<file path="src/rtl/cpu_pkg.sv">
// Shared types and constants for the 4-bit multi-cycle CPU controller:
// opcodes, FSM states, datapath widths and instruction field positions.
package cpu_pkg;

    localparam int DATA_W     = 4;
    localparam int PC_W       = 4;
    localparam int REG_ADDR_W = 3;
    localparam int INSTR_W    = 16;
    localparam int NUM_REGS   = 8;

    localparam int OP_MSB  = 15;
    localparam int OP_LSB  = 13;
    localparam int RA_MSB  = 12;
    localparam int RA_LSB  = 10;
    localparam int RB_MSB  = 9;
    localparam int RB_LSB  = 7;
    localparam int IMM_MSB = 3;
    localparam int IMM_LSB = 0;

    typedef enum logic [2:0] {
        OP_NOP  = 3'b000,
        OP_LDI  = 3'b001,
        OP_ADD  = 3'b010,
        OP_SUB  = 3'b011,
        OP_BEQ  = 3'b100,
        OP_OUT  = 3'b101,
        OP_RSV  = 3'b110,
        OP_HALT = 3'b111
    } op_e;

    typedef enum logic [2:0] {
        ST_IDLE,
        ST_FETCH,
        ST_DECODE,
        ST_EXECUTE,
        ST_WRITEBACK,
        ST_HALT
    } state_e;

    typedef struct packed {
        op_e                   op;
        logic [REG_ADDR_W-1:0] ra;
        logic [REG_ADDR_W-1:0] rb;
        logic [DATA_W-1:0]     imm;
    } instr_t;

    function automatic logic writes_reg(input op_e op);
        return op inside {OP_LDI, OP_ADD, OP_SUB};
    endfunction

endpackage

</file>
<file path="src/rtl/cpu_controller_if.sv">
// Bus bundle between the controller and its instruction ROM, external ALU
// and output port. The controller side is the master.
interface cpu_controller_if;
    import cpu_pkg::*;

    logic [PC_W-1:0]    imem_addr;
    logic [INSTR_W-1:0] imem_data;
    logic [DATA_W-1:0]  alu_src1;
    logic [DATA_W-1:0]  alu_src2;
    logic               alu_op;
    logic [DATA_W-1:0]  alu_out;
    logic               alu_eq;
    logic [DATA_W-1:0]  out_data;
    logic               out_valid;

    modport master (
        output imem_addr, alu_src1, alu_src2, alu_op, out_data, out_valid,
        input  imem_data, alu_out, alu_eq
    );

    modport slave (
        input  imem_addr, alu_src1, alu_src2, alu_op, out_data, out_valid,
        output imem_data, alu_out, alu_eq
    );

endinterface

</file>
<file path="src/rtl/reg_file.sv">
// 8 x 4-bit register file: two combinational read ports, one synchronous
// write port, synchronous active-low clear of every register.
module reg_file
    import cpu_pkg::*;
(
    input  logic                  clk,
    input  logic                  rst_n,
    input  logic [REG_ADDR_W-1:0] rd_addr1,
    output logic [DATA_W-1:0]     rd_data1,
    input  logic [REG_ADDR_W-1:0] rd_addr2,
    output logic [DATA_W-1:0]     rd_data2,
    input  logic                  wr_en,
    input  logic [REG_ADDR_W-1:0] wr_addr,
    input  logic [DATA_W-1:0]     wr_data
);

    logic [DATA_W-1:0] regs [NUM_REGS];

    for (genvar gi = 0; gi < NUM_REGS; gi++) begin : g_reg
        logic [DATA_W-1:0] q_reg;

        always_ff @(posedge clk) begin
            if (!rst_n) begin
                q_reg <= '0;
            end else if (wr_en && wr_addr == REG_ADDR_W'(gi)) begin
                q_reg <= wr_data;
            end
        end

        assign regs[gi] = q_reg;
    end

    assign rd_data1 = regs[rd_addr1];
    assign rd_data2 = regs[rd_addr2];

endmodule

</file>
<file path="src/rtl/cpu_controller.sv">
// Four-cycle-per-instruction controller (FETCH/DECODE/EXECUTE/WRITEBACK)
// driving a synchronous instruction ROM and an external ALU.
module cpu_controller
    import cpu_pkg::*;
(
    input  logic              clk,
    input  logic              rst_n,
    input  logic              start,
    cpu_controller_if.master  bus,
    output logic              busy,
    output logic              halted
);

    state_e            state_reg;
    logic [PC_W-1:0]   pc_reg;
    instr_t            ir_reg;
    logic [DATA_W-1:0] alu_res_reg;
    logic              alu_eq_reg;
    logic [DATA_W-1:0] alu_src1_reg;
    logic [DATA_W-1:0] alu_src2_reg;
    logic              alu_op_reg;
    logic [DATA_W-1:0] out_data_reg;
    logic              out_valid_reg;
    logic              busy_reg;
    logic              halted_reg;

    instr_t                fetch_instr;
    logic [REG_ADDR_W-1:0] rd_addr1;
    logic [REG_ADDR_W-1:0] rd_addr2;
    logic [DATA_W-1:0]     rd_data1;
    logic [DATA_W-1:0]     rd_data2;
    logic                  wr_en;
    logic [DATA_W-1:0]     wr_data;

    assign fetch_instr = '{
        op:  op_e'(bus.imem_data[OP_MSB:OP_LSB]),
        ra:  bus.imem_data[RA_MSB:RA_LSB],
        rb:  bus.imem_data[RB_MSB:RB_LSB],
        imm: bus.imem_data[IMM_MSB:IMM_LSB]
    };

    // In DECODE the operands are read straight from the ROM word so the
    // registered ALU operands are already valid throughout EXECUTE.
    assign rd_addr1 = (state_reg == ST_DECODE) ? fetch_instr.ra : ir_reg.ra;
    assign rd_addr2 = (state_reg == ST_DECODE) ? fetch_instr.rb : ir_reg.rb;

    assign wr_en   = (state_reg == ST_WRITEBACK) && writes_reg(ir_reg.op);
    assign wr_data = (ir_reg.op == OP_LDI) ? ir_reg.imm : alu_res_reg;

    reg_file u_reg_file (
        .clk      (clk),
        .rst_n    (rst_n),
        .rd_addr1 (rd_addr1),
        .rd_data1 (rd_data1),
        .rd_addr2 (rd_addr2),
        .rd_data2 (rd_data2),
        .wr_en    (wr_en),
        .wr_addr  (ir_reg.ra),
        .wr_data  (wr_data)
    );

    always_ff @(posedge clk) begin
        if (!rst_n) begin
            state_reg     <= ST_IDLE;
            pc_reg        <= '0;
            ir_reg        <= '0;
            alu_res_reg   <= '0;
            alu_eq_reg    <= 1'b0;
            alu_src1_reg  <= '0;
            alu_src2_reg  <= '0;
            alu_op_reg    <= 1'b0;
            out_data_reg  <= '0;
            out_valid_reg <= 1'b0;
            busy_reg      <= 1'b0;
            halted_reg    <= 1'b0;
        end else begin
            // ALU drive and the output strobe are single-cycle by default
            alu_src1_reg  <= '0;
            alu_src2_reg  <= '0;
            alu_op_reg    <= 1'b0;
            out_valid_reg <= 1'b0;

            case (state_reg)
                ST_IDLE, ST_HALT: begin
                    if (start) begin
                        state_reg  <= ST_FETCH;
                        pc_reg     <= '0;
                        busy_reg   <= 1'b1;
                        halted_reg <= 1'b0;
                    end
                end
                ST_FETCH: begin
                    state_reg <= ST_DECODE;
                end
                ST_DECODE: begin
                    state_reg    <= ST_EXECUTE;
                    ir_reg       <= fetch_instr;
                    alu_src1_reg <= rd_data1;
                    alu_src2_reg <= rd_data2;
                    alu_op_reg   <= (fetch_instr.op == OP_ADD);
                end
                ST_EXECUTE: begin
                    state_reg   <= ST_WRITEBACK;
                    alu_res_reg <= bus.alu_out;
                    alu_eq_reg  <= bus.alu_eq;
                    if (ir_reg.op == OP_OUT) begin
                        out_data_reg  <= rd_data1;
                        out_valid_reg <= 1'b1;
                    end
                end
                ST_WRITEBACK: begin
                    if (ir_reg.op == OP_HALT) begin
                        state_reg  <= ST_HALT;
                        busy_reg   <= 1'b0;
                        halted_reg <= 1'b1;
                    end else begin
                        state_reg <= ST_FETCH;
                        if (ir_reg.op == OP_BEQ && alu_eq_reg) begin
                            pc_reg <= ir_reg.imm;
                        end else begin
                            pc_reg <= pc_reg + 1'b1;
                        end
                    end
                end
                default: begin
                    state_reg <= ST_IDLE;
                    busy_reg  <= 1'b0;
                end
            endcase
        end
    end

    assign bus.imem_addr = pc_reg;
    assign bus.alu_src1  = alu_src1_reg;
    assign bus.alu_src2  = alu_src2_reg;
    assign bus.alu_op    = alu_op_reg;
    assign bus.out_data  = out_data_reg;
    assign bus.out_valid = out_valid_reg;
    assign busy          = busy_reg;
    assign halted        = halted_reg;

endmodule

</file>
<file path="src/flat_wrapper.sv">
// flat-port wrapper written by rule: the top's interface ports become plain ports
module cpu_controller_flat import cpu_pkg::*;
  (clk, rst_n, start, busy, halted, bus_imem_addr, bus_alu_src1, bus_alu_src2, bus_alu_op, bus_out_data, bus_out_valid, bus_imem_data, bus_alu_out, bus_alu_eq);
  cpu_controller_if bus_i ();
  input  logic clk;
  input  logic rst_n;
  input  logic start;
  output logic busy;
  output logic halted;
  output wire logic [$bits(bus_i.imem_addr)-1:0] bus_imem_addr;
  output wire logic [$bits(bus_i.alu_src1)-1:0] bus_alu_src1;
  output wire logic [$bits(bus_i.alu_src2)-1:0] bus_alu_src2;
  output wire logic [$bits(bus_i.alu_op)-1:0] bus_alu_op;
  output wire logic [$bits(bus_i.out_data)-1:0] bus_out_data;
  output wire logic [$bits(bus_i.out_valid)-1:0] bus_out_valid;
  input wire logic [$bits(bus_i.imem_data)-1:0] bus_imem_data;
  input wire logic [$bits(bus_i.alu_out)-1:0] bus_alu_out;
  input wire logic [$bits(bus_i.alu_eq)-1:0] bus_alu_eq;
  assign bus_imem_addr = bus_i.imem_addr;
  assign bus_alu_src1 = bus_i.alu_src1;
  assign bus_alu_src2 = bus_i.alu_src2;
  assign bus_alu_op = bus_i.alu_op;
  assign bus_out_data = bus_i.out_data;
  assign bus_out_valid = bus_i.out_valid;
  assign bus_i.imem_data = bus_imem_data;
  assign bus_i.alu_out = bus_alu_out;
  assign bus_i.alu_eq = bus_alu_eq;
  cpu_controller u_core (.clk(clk), .rst_n(rst_n), .start(start), .bus(bus_i), .busy(busy), .halted(halted));
endmodule
</file>
<file path="config.mk">
export PLATFORM = ihp-sg13g2
export DESIGN_NAME = cpu_controller_flat
export DESIGN_NICKNAME = d
export VERILOG_FILES = /design/src/rtl/cpu_pkg.sv /design/src/rtl/cpu_controller_if.sv /design/src/rtl/reg_file.sv /design/src/rtl/cpu_controller.sv /design/src/flat_wrapper.sv
export SDC_FILE = /design/constraint.sdc
export NUM_CORES = 1
export LEC_CHECK = 0
export BUFFER_PORTS_ARGS = -buffer_cell sg13g2_buf_4
export CAP_MARGIN = 5
export CORE_MARGIN = 18
export CORE_UTILIZATION = 45
export DETAILED_ROUTE_END_ITERATION = 16
export GPL_TIMING_DRIVEN = 0
export PLACE_DENSITY = 0.72
export REMOVE_ABC_BUFFERS = 1
export SETUP_SLACK_MARGIN = 0.5
export SYNTH_ARGS = -nofsm -noshare
export SYNTH_HDL_FRONTEND = slang
export SYNTH_SLANG_ARGS = --single-unit
export TNS_END_PERCENT = 50
</file>
<file path="constraint.sdc">
create_clock -name clk -period 3.5 [get_ports clk]
set_input_delay 0.175 -clock clk [delete_from_list [all_inputs] [get_ports clk]]
set_output_delay 0.175 -clock clk [all_outputs]
set_load 0.1 [all_outputs]
</file>
==> flow_summary.toml, run 1 <==
[critical_path]
crit_path_max_fanout = 8
worstPathArrival_ns = 2.21
worstPathRequired_ns = 3.73
critical_path_class = "flip-flop to flip-flop"
endpoint_kind = "flip-flop"
start_kind = "flip-flop"

[layout]
largest_reg_flops = 32
post-route-util_pct = 54.37
nets = 629
syn_to_final_growth_pct = 18.36
instances_no_fill = 611
drive_gt1_share_pct = 12.44
diodes = 0
most-common-layout-cells = "dfrbpq_1 (72), tiehi (72), nor2_1 (51), nor3_1 (44), buf_4 (41)"
fillers = 937

[yosys]
yosys_warnings = 1
synth_top_area_share_pct = 45.93
synthDistinctLibCells = 36
ys_ff_latch = 72
synth_area_um2 = 7680
syn_avg_cell_area_um2 = 16.17
synth_cells = 475
synth_top_cell_by_area = "dfrbpq_1"
ys_dominant_reg_cell = "dfrbpq_1"
synth.area.top_cells = "dfrbpq_1 (46%), nor3_1 (5.2%), mux4_1 (5.0%), nor2_1 (4.8%), a21oi_1 (4.1%)"
seq_area_frac_synth_pct = 45.93

[clock_network]
cts_inserted_buffers = 17
cts_tree = "done"
h-tree-depth = 4
clk_latency_ns = 0.34
cts_setup_buffers = 0
clk_pin_slew_ns = 0.03
cts.sinks = 72
clockBufferDepth = 2
cts-root-buf = "buf_4"

[timing]
finalHoldViolCount = 0
min_period_over_period_pct = 56.59
drv_slew = 0
finalClockSkew_ns = 0.004375
fin_ws_ns = 1.519
finalSetupTns_ns = 0
tightest_slew_ns = 0.3591
rsz0062_at_grt = "no"
fmax_ghz = 0.5048
fanout_violations = 1
finalSetupViolations = 0
fin_crit_ns = 1.981
slew_headroom_pct = 85.68

[flow_run]
max_cap_viol_count = 0

[grt]
grt_util_all_layers_pct = 7.885
grt_max_degree = 17
grt_pass1_wl_um = 24830
metal2_usage_pct = 20.73
metal4_usage_pct = 0.5566
antenna_found_initial = 0
grt_pass1_vias = 3690
use_metal3_pct = 11.48
grt.overflow.total = 0
grt-busiest-layer = "Metal2"

[place]
port-buffer-count = 40
dp_worst_setup_slack_ns = 1.529
dp_hpwl_um = 12280
routabilityCongestion = 0.4785
placed_cells = 581

[power_and_ir_drop]
powerDensity_nw_per_um2 = 213.9
p_leak_nw = 522.0
ir_drop_mv = 4.134

[outcome]
status = "finished with violations"
violations = "max-fanout violations"

[drt]
drcViolationCount = 0
wl_per_cell_um = 26.06
drt_iter0_drc = 295
drt-total-wl_um = 15920
routed_via_density = 6.198
antenna_left = 0
vias = 3787
firstDrtPassIters = 4

[floorplan]
row_count = 34
die-area_um2 = 27770
taps = 0
core_um2 = 16720
start_util_pct = 45.94
dieWidth_um = 166.6
io-pin-count = 44
die_h_um = 166.6

[min_path]
worstHoldPathType = "primary input to flip-flop"
## critical path, cell delays in order, from the launching register on
cell and delay [ns]:
dfrbpq_1 0.18, buf_1 0.17, nand2b_1 0.24, nor2_2 0.11
buf_1 0.18, mux2_1 0.17, buf_1 0.32, mux4_1 0.37
a22oi_1 0.11, inv_1 0.04
## per-stage QoR
step / instance area, µm² / total power [mW] / hold WS, ns
floorplan: 7724 / 1.293 / 0.2344
global placement: 8305 / 1.349 / 0.2759
detailed placement: 8573 / 1.368 / 0.2827
CTS: 9074 / 1.953 / 0.004304
global route: 9090 / 2.012 / 0.002348
finish: 9090 / 1.945 / 0.01739
## synth_stat cells (8+ instances only)
master,instances
dfrbpq_1,72
nor2_1,51
nor3_1,44
a21oi_1,35
nand2_1,35
o21ai_1,29
nor2b_1,24
nand3_1,23
nand2b_1,16
buf_2,15
inv_1,15
buf_1,14
mux2_1,13
mux4_1,10
a221oi_1,9
a22oi_1,9
buf_4,8
## power by group
group	total, mW	internal [mW]	switching (mW)
Combinational	0.219	0.0900	0.129
Clock	0.582	0.351	0.230
Sequential	1.14	1.14	0.00808
## kinds of logic (layout without fill, tap and decap cells)
kind of cell | Yosys count | in the layout | synth area share (%)
other | 1 | 72 | 0.09450
AND/OR/NAND/NOR | 231 | 231 | 26.74
buffers and inverters | 58 | 123 | 7.300
multiplexers | 23 | 23 | 8.032
AO/OA/AOI/OAI | 89 | 89 | 11.71
XOR/XNOR | 1 | 1 | 0.1890
flip-flops | 72 | 72 | 45.93
## final cells by class
| type | count | area (µm²) | area share [%] |
|---|---|---|---|
| clock inverters | 8 | 43.55 | 0.4790 |
| repair buffers | 82 | 930.8 | 10.24 |
| clock buffers | 17 | 391.9 | 4.311 |
| tie cells | 72 | 522.5 | 5.749 |
| flip-flops and latches | 72 | 3527 | 38.80 |
| multi-input cells | 344 | 3585 | 39.44 |
| inverters | 16 | 88.91 | 0.9780 |
## layer usage
layer | part of all wire (%) | wire length [µm]
Metal5 | 0.17 | 27
Metal3 | 42 | 6723
Metal2 | 51 | 8097
Metal4 | 6.8 | 1075
## path summary, 6_finish.rpt
kind,start,to,slack [ns],depth (start not counted)
hold / removal,bus_alu_out[3],u_core.alu_res_reg[3],0.02,3
setup / recovery,u_core.state_reg[2],u_core.bus.alu_src2[0],1.52,9
hold reg to reg,u_core.busy,u_core.busy,0.29,2
setup reg to reg,u_core.state_reg[2],u_core.bus.alu_src2[0],1.52,9
## timing repair
action | CTS | global route
endpoints found under the setup margin | 0 | 0
endpoints found under the hold margin | 3 | 1
gates resized for setup | 0 | 0
hold buffers | 4 | 1
No activity file was read; power rests on OpenSTA's default activity.
==> run 2, diff against run 1 <==
--- a/config.mk
+++ b/config.mk
@@ -11,7 +11,7 @@
 export CORE_UTILIZATION = 45
 export DETAILED_ROUTE_END_ITERATION = 16
 export GPL_TIMING_DRIVEN = 0
-export PLACE_DENSITY = 0.72
+export PLACE_DENSITY = 0.74
 export REMOVE_ABC_BUFFERS = 1
 export SETUP_SLACK_MARGIN = 0.5
 export SYNTH_ARGS = -nofsm -noshare
==> constraint.sdc (replaced) <==
create_clock -name clk -period 1.7 [get_ports clk]
set_input_delay 0.085 -clock clk [delete_from_list [all_inputs] [get_ports clk]]
set_output_delay 0.085 -clock clk [all_outputs]
set_load 0.1 [all_outputs]
==> run 2 against run 1 <==
The flow still finishes with violations (max-fanout violations). Worst hold slack improved by 0.013 ns. Via count rose by 12%. Flip-flop and latch count did not move. Clock skew fell by 0.00064 ns. Combinational power rose to 2.9 times the previous value. Wire length rose by 12%.
==> flow_summary.toml, run 2 (synthesis results as in run 1) <==
[timing]
finalSetupTns_ns = 0
rsz0062_at_grt = "yes"
slew_headroom_pct = 86.96
drv_slew = 0
fin_crit_ns = 1.454
finalClockSkew_ns = 0.003733
finalHoldViolCount = 0
finalSetupViolations = 0
fmax_ghz = 0.6879
min_period_over_period_pct = 85.52
whs_ns = 0.03065
tightest_slew_ns = 0.3271
fanout_violations = 1

[grt]
antenna_found_initial = 0
grt_pass1_wl_um = 27180
grt.overflow.total = 0
grt_pass1_vias = 3984
grt_max_degree = 17
grt_util_all_layers_pct = 8.618

[layout]
diodes = 0
drive_gt1_share_pct = 21.55
fillers = 795
final_common_cell = "tiehi"
most-common-layout-cells = "tiehi (72), dfrbpq_1 (69), buf_1 (63), buf_4 (46), nor2_1 (44)"
syn_to_final_growth_pct = 32.93
instances_no_fill = 682
multiInputGateArea_um2 = 3720
seqCellArea_um2 = 3533
largest_reg_flops = 32
nets = 700

[place]
routabilityCongestion = 0.4705
placed_cells = 582
dp_hpwl_um = 12390
port-buffer-count = 40

[critical_path]
endpoint_kind = "flip-flop"
worstPathRequired_ns = 1.92
crit_path_max_fanout = 5
r2r_start = "u_core.state_reg[1]"
start_kind = "flip-flop"
critical_path_class = "flip-flop to flip-flop"
worstPathArrival_ns = 1.67
cp_num_buf_inv = 5
slowest_stage = "dfrbpq_2"
rrSetupSlack_ns = 0.25
crit_path_cell_trace = "buf_8, nor2b_2, buf_8, buf_16, nand3_1, buf_1, a22oi_1, a22oi_1, o21ai_1, buf_2, a21oi_2"
slowest_delay_ns = 0.19
path_delay_family = "buffers and inverters"
crit_start = "u_core.state_reg[1]"

[drt]
wl_per_cell_um = 26.14
drt_iter0_drc = 391
firstDrtPassIters = 7
antenna_left = 0
routed_via_density = 6.218
drcViolationCount = 0
drt-total-wl_um = 17830
vias = 4241

[floorplan]
row_count = 34
dieWidth_um = 166.6
start_util_pct = 45.94
io-pin-count = 44
die-area_um2 = 27770
core_um2 = 16720
die_h_um = 166.6
taps = 0

[power_and_ir_drop]
p_leak_nw = 489.4
p_total_mw = 4.187
powerDensity_nw_per_um2 = 410.1
ir_drop_mv = 7.696

[clock_network]
clockBufferDepth = 2
clk_latency_ns = 0.34
cts_inserted_buffers = 17
h-tree-depth = 4
cts.sinks = 72
cts-root-buf = "buf_4"
cts_tree = "done"
clk_pin_slew_ns = 0.03

[outcome]
status = "finished with violations"
violations = "max-fanout violations"

[min_path]
min_from = "bus_imem_data[8]"
worstHoldPathType = "primary input to flip-flop"

[flow_run]
max_cap_viol_count = 0
## run 2: cell count changes in the layout (fill, tap and decap cells not counted), moves of 6 or more
| cell | change |
|---|---|
| nor3_1 | -7 |
| buf_2 | +13 |
| nor2_2 | +7 |
| nor2b_1 | -6 |
| dlygate4sd3_1 | +8 |
| buf_8 | +18 |
| buf_1 | +26 |
| nor2_1 | -7 |
| nor3_2 | +7 |
| nor2b_2 | +6 |
## run 2: path summary, 6_finish.rpt
| kind | end | depth (start not counted) |
|---|---|---|
| worst min register to register | u_core.busy | 2 |
| worst max-delay path | u_core.bus.out_data[0] | 11 |
| worst min-delay path | u_core.bus.alu_src2[0] | 4 |
| worst max register to register | u_core.bus.out_data[0] | 11 |
## run 2: routing by layer
metal | GRT usage (%) | wire length (µm) | up-vias
Metal1 | - | - | 2057
Metal2 | 23.79 | 9142 | 1904
Metal3 | 11.98 | 7108 | 273
Metal4 | 0.2292 | 1544 | 7
Metal5 | 0 | 35 | -
## run 2: cell type report
| class | instances | area share [%] |
|---|---|---|
| tie cells | 72 | 5.118 |
| inverters | 16 | 0.8708 |
| clock inverters | 8 | 0.4265 |
| repair buffers | 153 | 18.71 |
| multi-input cells | 344 | 36.43 |
| flip-flops and latches | 72 | 34.60 |
| clock buffers | 17 | 3.839 |
## run 2: repair_timing
item	CTS	global route
resized for setup	65	22
hold buffers	13	0
endpoints found under the hold margin	14	0
cloned	0	0
pin swaps	26	13
setup endpoints to repair	63	51
setup buffers	57	5
## run 2: worst register-to-register path: cells and delay by family, from the launching register on
family | cells | stage delay, ns
buffers and inverters | 5 | 0.49
AOI/OAI and AO/OA | 4 | 0.37
and+or+nand+nor | 2 | 0.29
DFF | 1 | 0.19
## run 2: power by group
part | internal, mW | switching [mW]
combinational | 0.311 | 0.326
clock | 0.723 | 0.469
sequential | 2.34 | 0.0187
total | 3.37 | 0.814
## run 2: stage by stage
stage	worst slack (ns)	area, µm²	utilization [%]
after detailed placement	-0.3326	8580	51.32
after global placement	-0.3062	8305	49.67
after floorplan	0.1741	7724	-
after global routing	0.1654	10210	61.07
final	0.2462	10210	61.07
after CTS	0.3152	10040	60.08
==> run 3, diff against run 2 <==
--- a/config.mk
+++ b/config.mk
@@ -12,6 +12,7 @@
 export DETAILED_ROUTE_END_ITERATION = 16
 export GPL_TIMING_DRIVEN = 0
 export PLACE_DENSITY = 0.74
+export RECOVER_POWER = 50
 export REMOVE_ABC_BUFFERS = 1
 export SETUP_SLACK_MARGIN = 0.5
 export SYNTH_ARGS = -nofsm -noshare
==> run 3 against run 2 <==
The run still ends with max-fanout violations unresolved. Worst setup slack worse by 0.087 ns. Sequential share of layout area increased by 0.65 points. First-iteration DRC count rose by 4.1%. Clock skew is 0.00067 ns lower. Cell area fell by 1.9%. Largest power group unchanged. Total power down 0.46%. Sequential power about the same. Highest routed layer unchanged. Core utilization is 1.2 points lower. Flip-flop and latch count did not move. Critical endpoint is now u_core.bus.out_data[2]. Worst hold slack about the same.
==> flow_summary.toml, run 3 (synthesis results as in run 1) <==
[outcome]
status = "finished with violations"
violations = "max-fanout violations"

[grt]
grt_pass1_wl_um = 27180
grt_pass1_vias = 3984
grt.overflow.total = 0
grt_max_degree = 17
antenna_found_initial = 0
grt_util_all_layers_pct = 8.618

[critical_path]
rrSetupSlack_ns = 0.16
slowest_stage = "dfrbpq_1"
critical_path_class = "flip-flop to flip-flop"
path_delay_family = "simple AND/OR/NAND/NOR gates"
crit_top_cell = "buf_8"
crit_path_max_fanout = 5
start_kind = "flip-flop"
slowest_delay_ns = 0.20
cp_num_buf_inv = 4
worstPathRequired_ns = 1.91
endpoint_kind = "flip-flop"
crit_path_cell_trace = "buf_8, nor2b_1, buf_8, buf_8, buf_1, a21oi_1, nor2_1, nand4_1, o21ai_1, o21ai_1"
worstPathArrival_ns = 1.76

[layout]
nets = 700
final_common_cell = "buf_1"
fillers = 822
most-common-layout-cells = "buf_1 (84), tiehi (72), dfrbpq_1 (70), nor2_1 (46), nor3_1 (37)"
syn_to_final_growth_pct = 30.43
seqCellArea_um2 = 3531
largest_reg_flops = 32
drive_gt1_share_pct = 17.16
multiInputGateArea_um2 = 3690
instances_no_fill = 682
diodes = 0

[clock_network]
h-tree-depth = 4
cts_inserted_buffers = 17
cts.sinks = 72
cts_tree = "done"
clockBufferDepth = 2
clk_latency_ns = 0.34
clk_pin_slew_ns = 0.03
cts-root-buf = "buf_4"

[power_and_ir_drop]
powerDensity_nw_per_um2 = 416.1
p_leak_nw = 492.2
p_total_mw = 4.168
ir_drop_mv = 4.471

[timing]
slew_headroom_pct = 82.82
drv_slew = 0
fanout_violations = 1
tightest_slew_ns = 0.4307
min_period_over_period_pct = 90.64
finalClockSkew_ns = 0.003061
fmax_ghz = 0.6490
fin_ws_ns = 0.1591
finalHoldViolCount = 0
finalSetupViolations = 0
fin_crit_ns = 1.541
rsz0062_at_grt = "yes"

[place]
placed_cells = 582
dp_worst_setup_slack_ns = -0.3326
port-buffer-count = 40
routabilityCongestion = 0.4705
dp_hpwl_um = 12390

[drt]
antenna_left = 0
vias = 4268
drt_iter0_drc = 407
wl_per_cell_um = 26.18
drt-total-wl_um = 17860
drcViolationCount = 0
routed_via_density = 6.258
firstDrtPassIters = 9

[floorplan]
start_util_pct = 45.94
die_h_um = 166.6
io-pin-count = 44
core_um2 = 16720
row_count = 34
die-area_um2 = 27770
dieWidth_um = 166.6
taps = 0

[flow_run]
max_cap_viol_count = 0

[min_path]
worstHoldPathType = "primary input to flip-flop"
run 3: final cells by class:
cell class,count,share of cell area (%)
clock buffer,17,3.912
clock inverter,8,0.4347
inverter,16,0.8875
multi-input combinational,344,36.84
sequential,72,35.25
tie,72,5.216
timing repair buffer,153,17.46
run 3: final timing paths:
kind,cells past startpoint,endpoint,startpoint
min,4,u_core.bus.alu_src2[0],bus_imem_data[8]
min reg2reg,2,u_core.busy,u_core.busy
max reg2reg,10,u_core.bus.out_data[2],u_core.state_reg[1]
max,10,u_core.bus.out_data[2],u_core.state_reg[1]
run 3: worst register-to-register path: cells and delay by family (launching register included):
kind,cells,stage delay [ns]
DFF,1,0.20
AOI/OAI and AO/OA,3,0.34
buffers and inverters,4,0.36
and+or+nand+nor,3,0.53
run 3: stage by stage:
step | setup TNS [ns] | hold slack [ns] | util [%] | instance area (µm²)
floorplan | 0 | 0.1444 | - | 7724
global placement | -2.399 | 0.2246 | 49.67 | 8305
detailed placement | -1.982 | 0.2302 | 51.32 | 8580
CTS | 0 | 0.01644 | 60.08 | 10040
global route | 0 | 0.02451 | 59.92 | 10020
finish | 0 | 0.03105 | 59.92 | 10020
run 3: what timing repair did:
item	4_1_cts	5_1_grt
setup buffers	57	5
pin swaps	26	13
setup endpoints to repair	63	51
hold endpoints to repair	14	0
resized for setup	65	22
hold buffers	13	0
run 3: where the power goes:
part	total, mW	switching (mW)	internal [mW]
clock network	1.19	0.468	0.723
logic	0.620	0.321	0.299
registers	2.36	0.0180	2.34
total	4.17	0.807	3.36
run 3: per-layer routing:
layer	up-vias	part of all wire [%]	wire length, µm	track usage (%)
Metal4	6	8.4	1507	0.2292
Metal5	-	0.16	28	0
Metal1	2055	-	-	-
Metal2	1957	51	9192	23.79
Metal3	250	40	7130	11.98
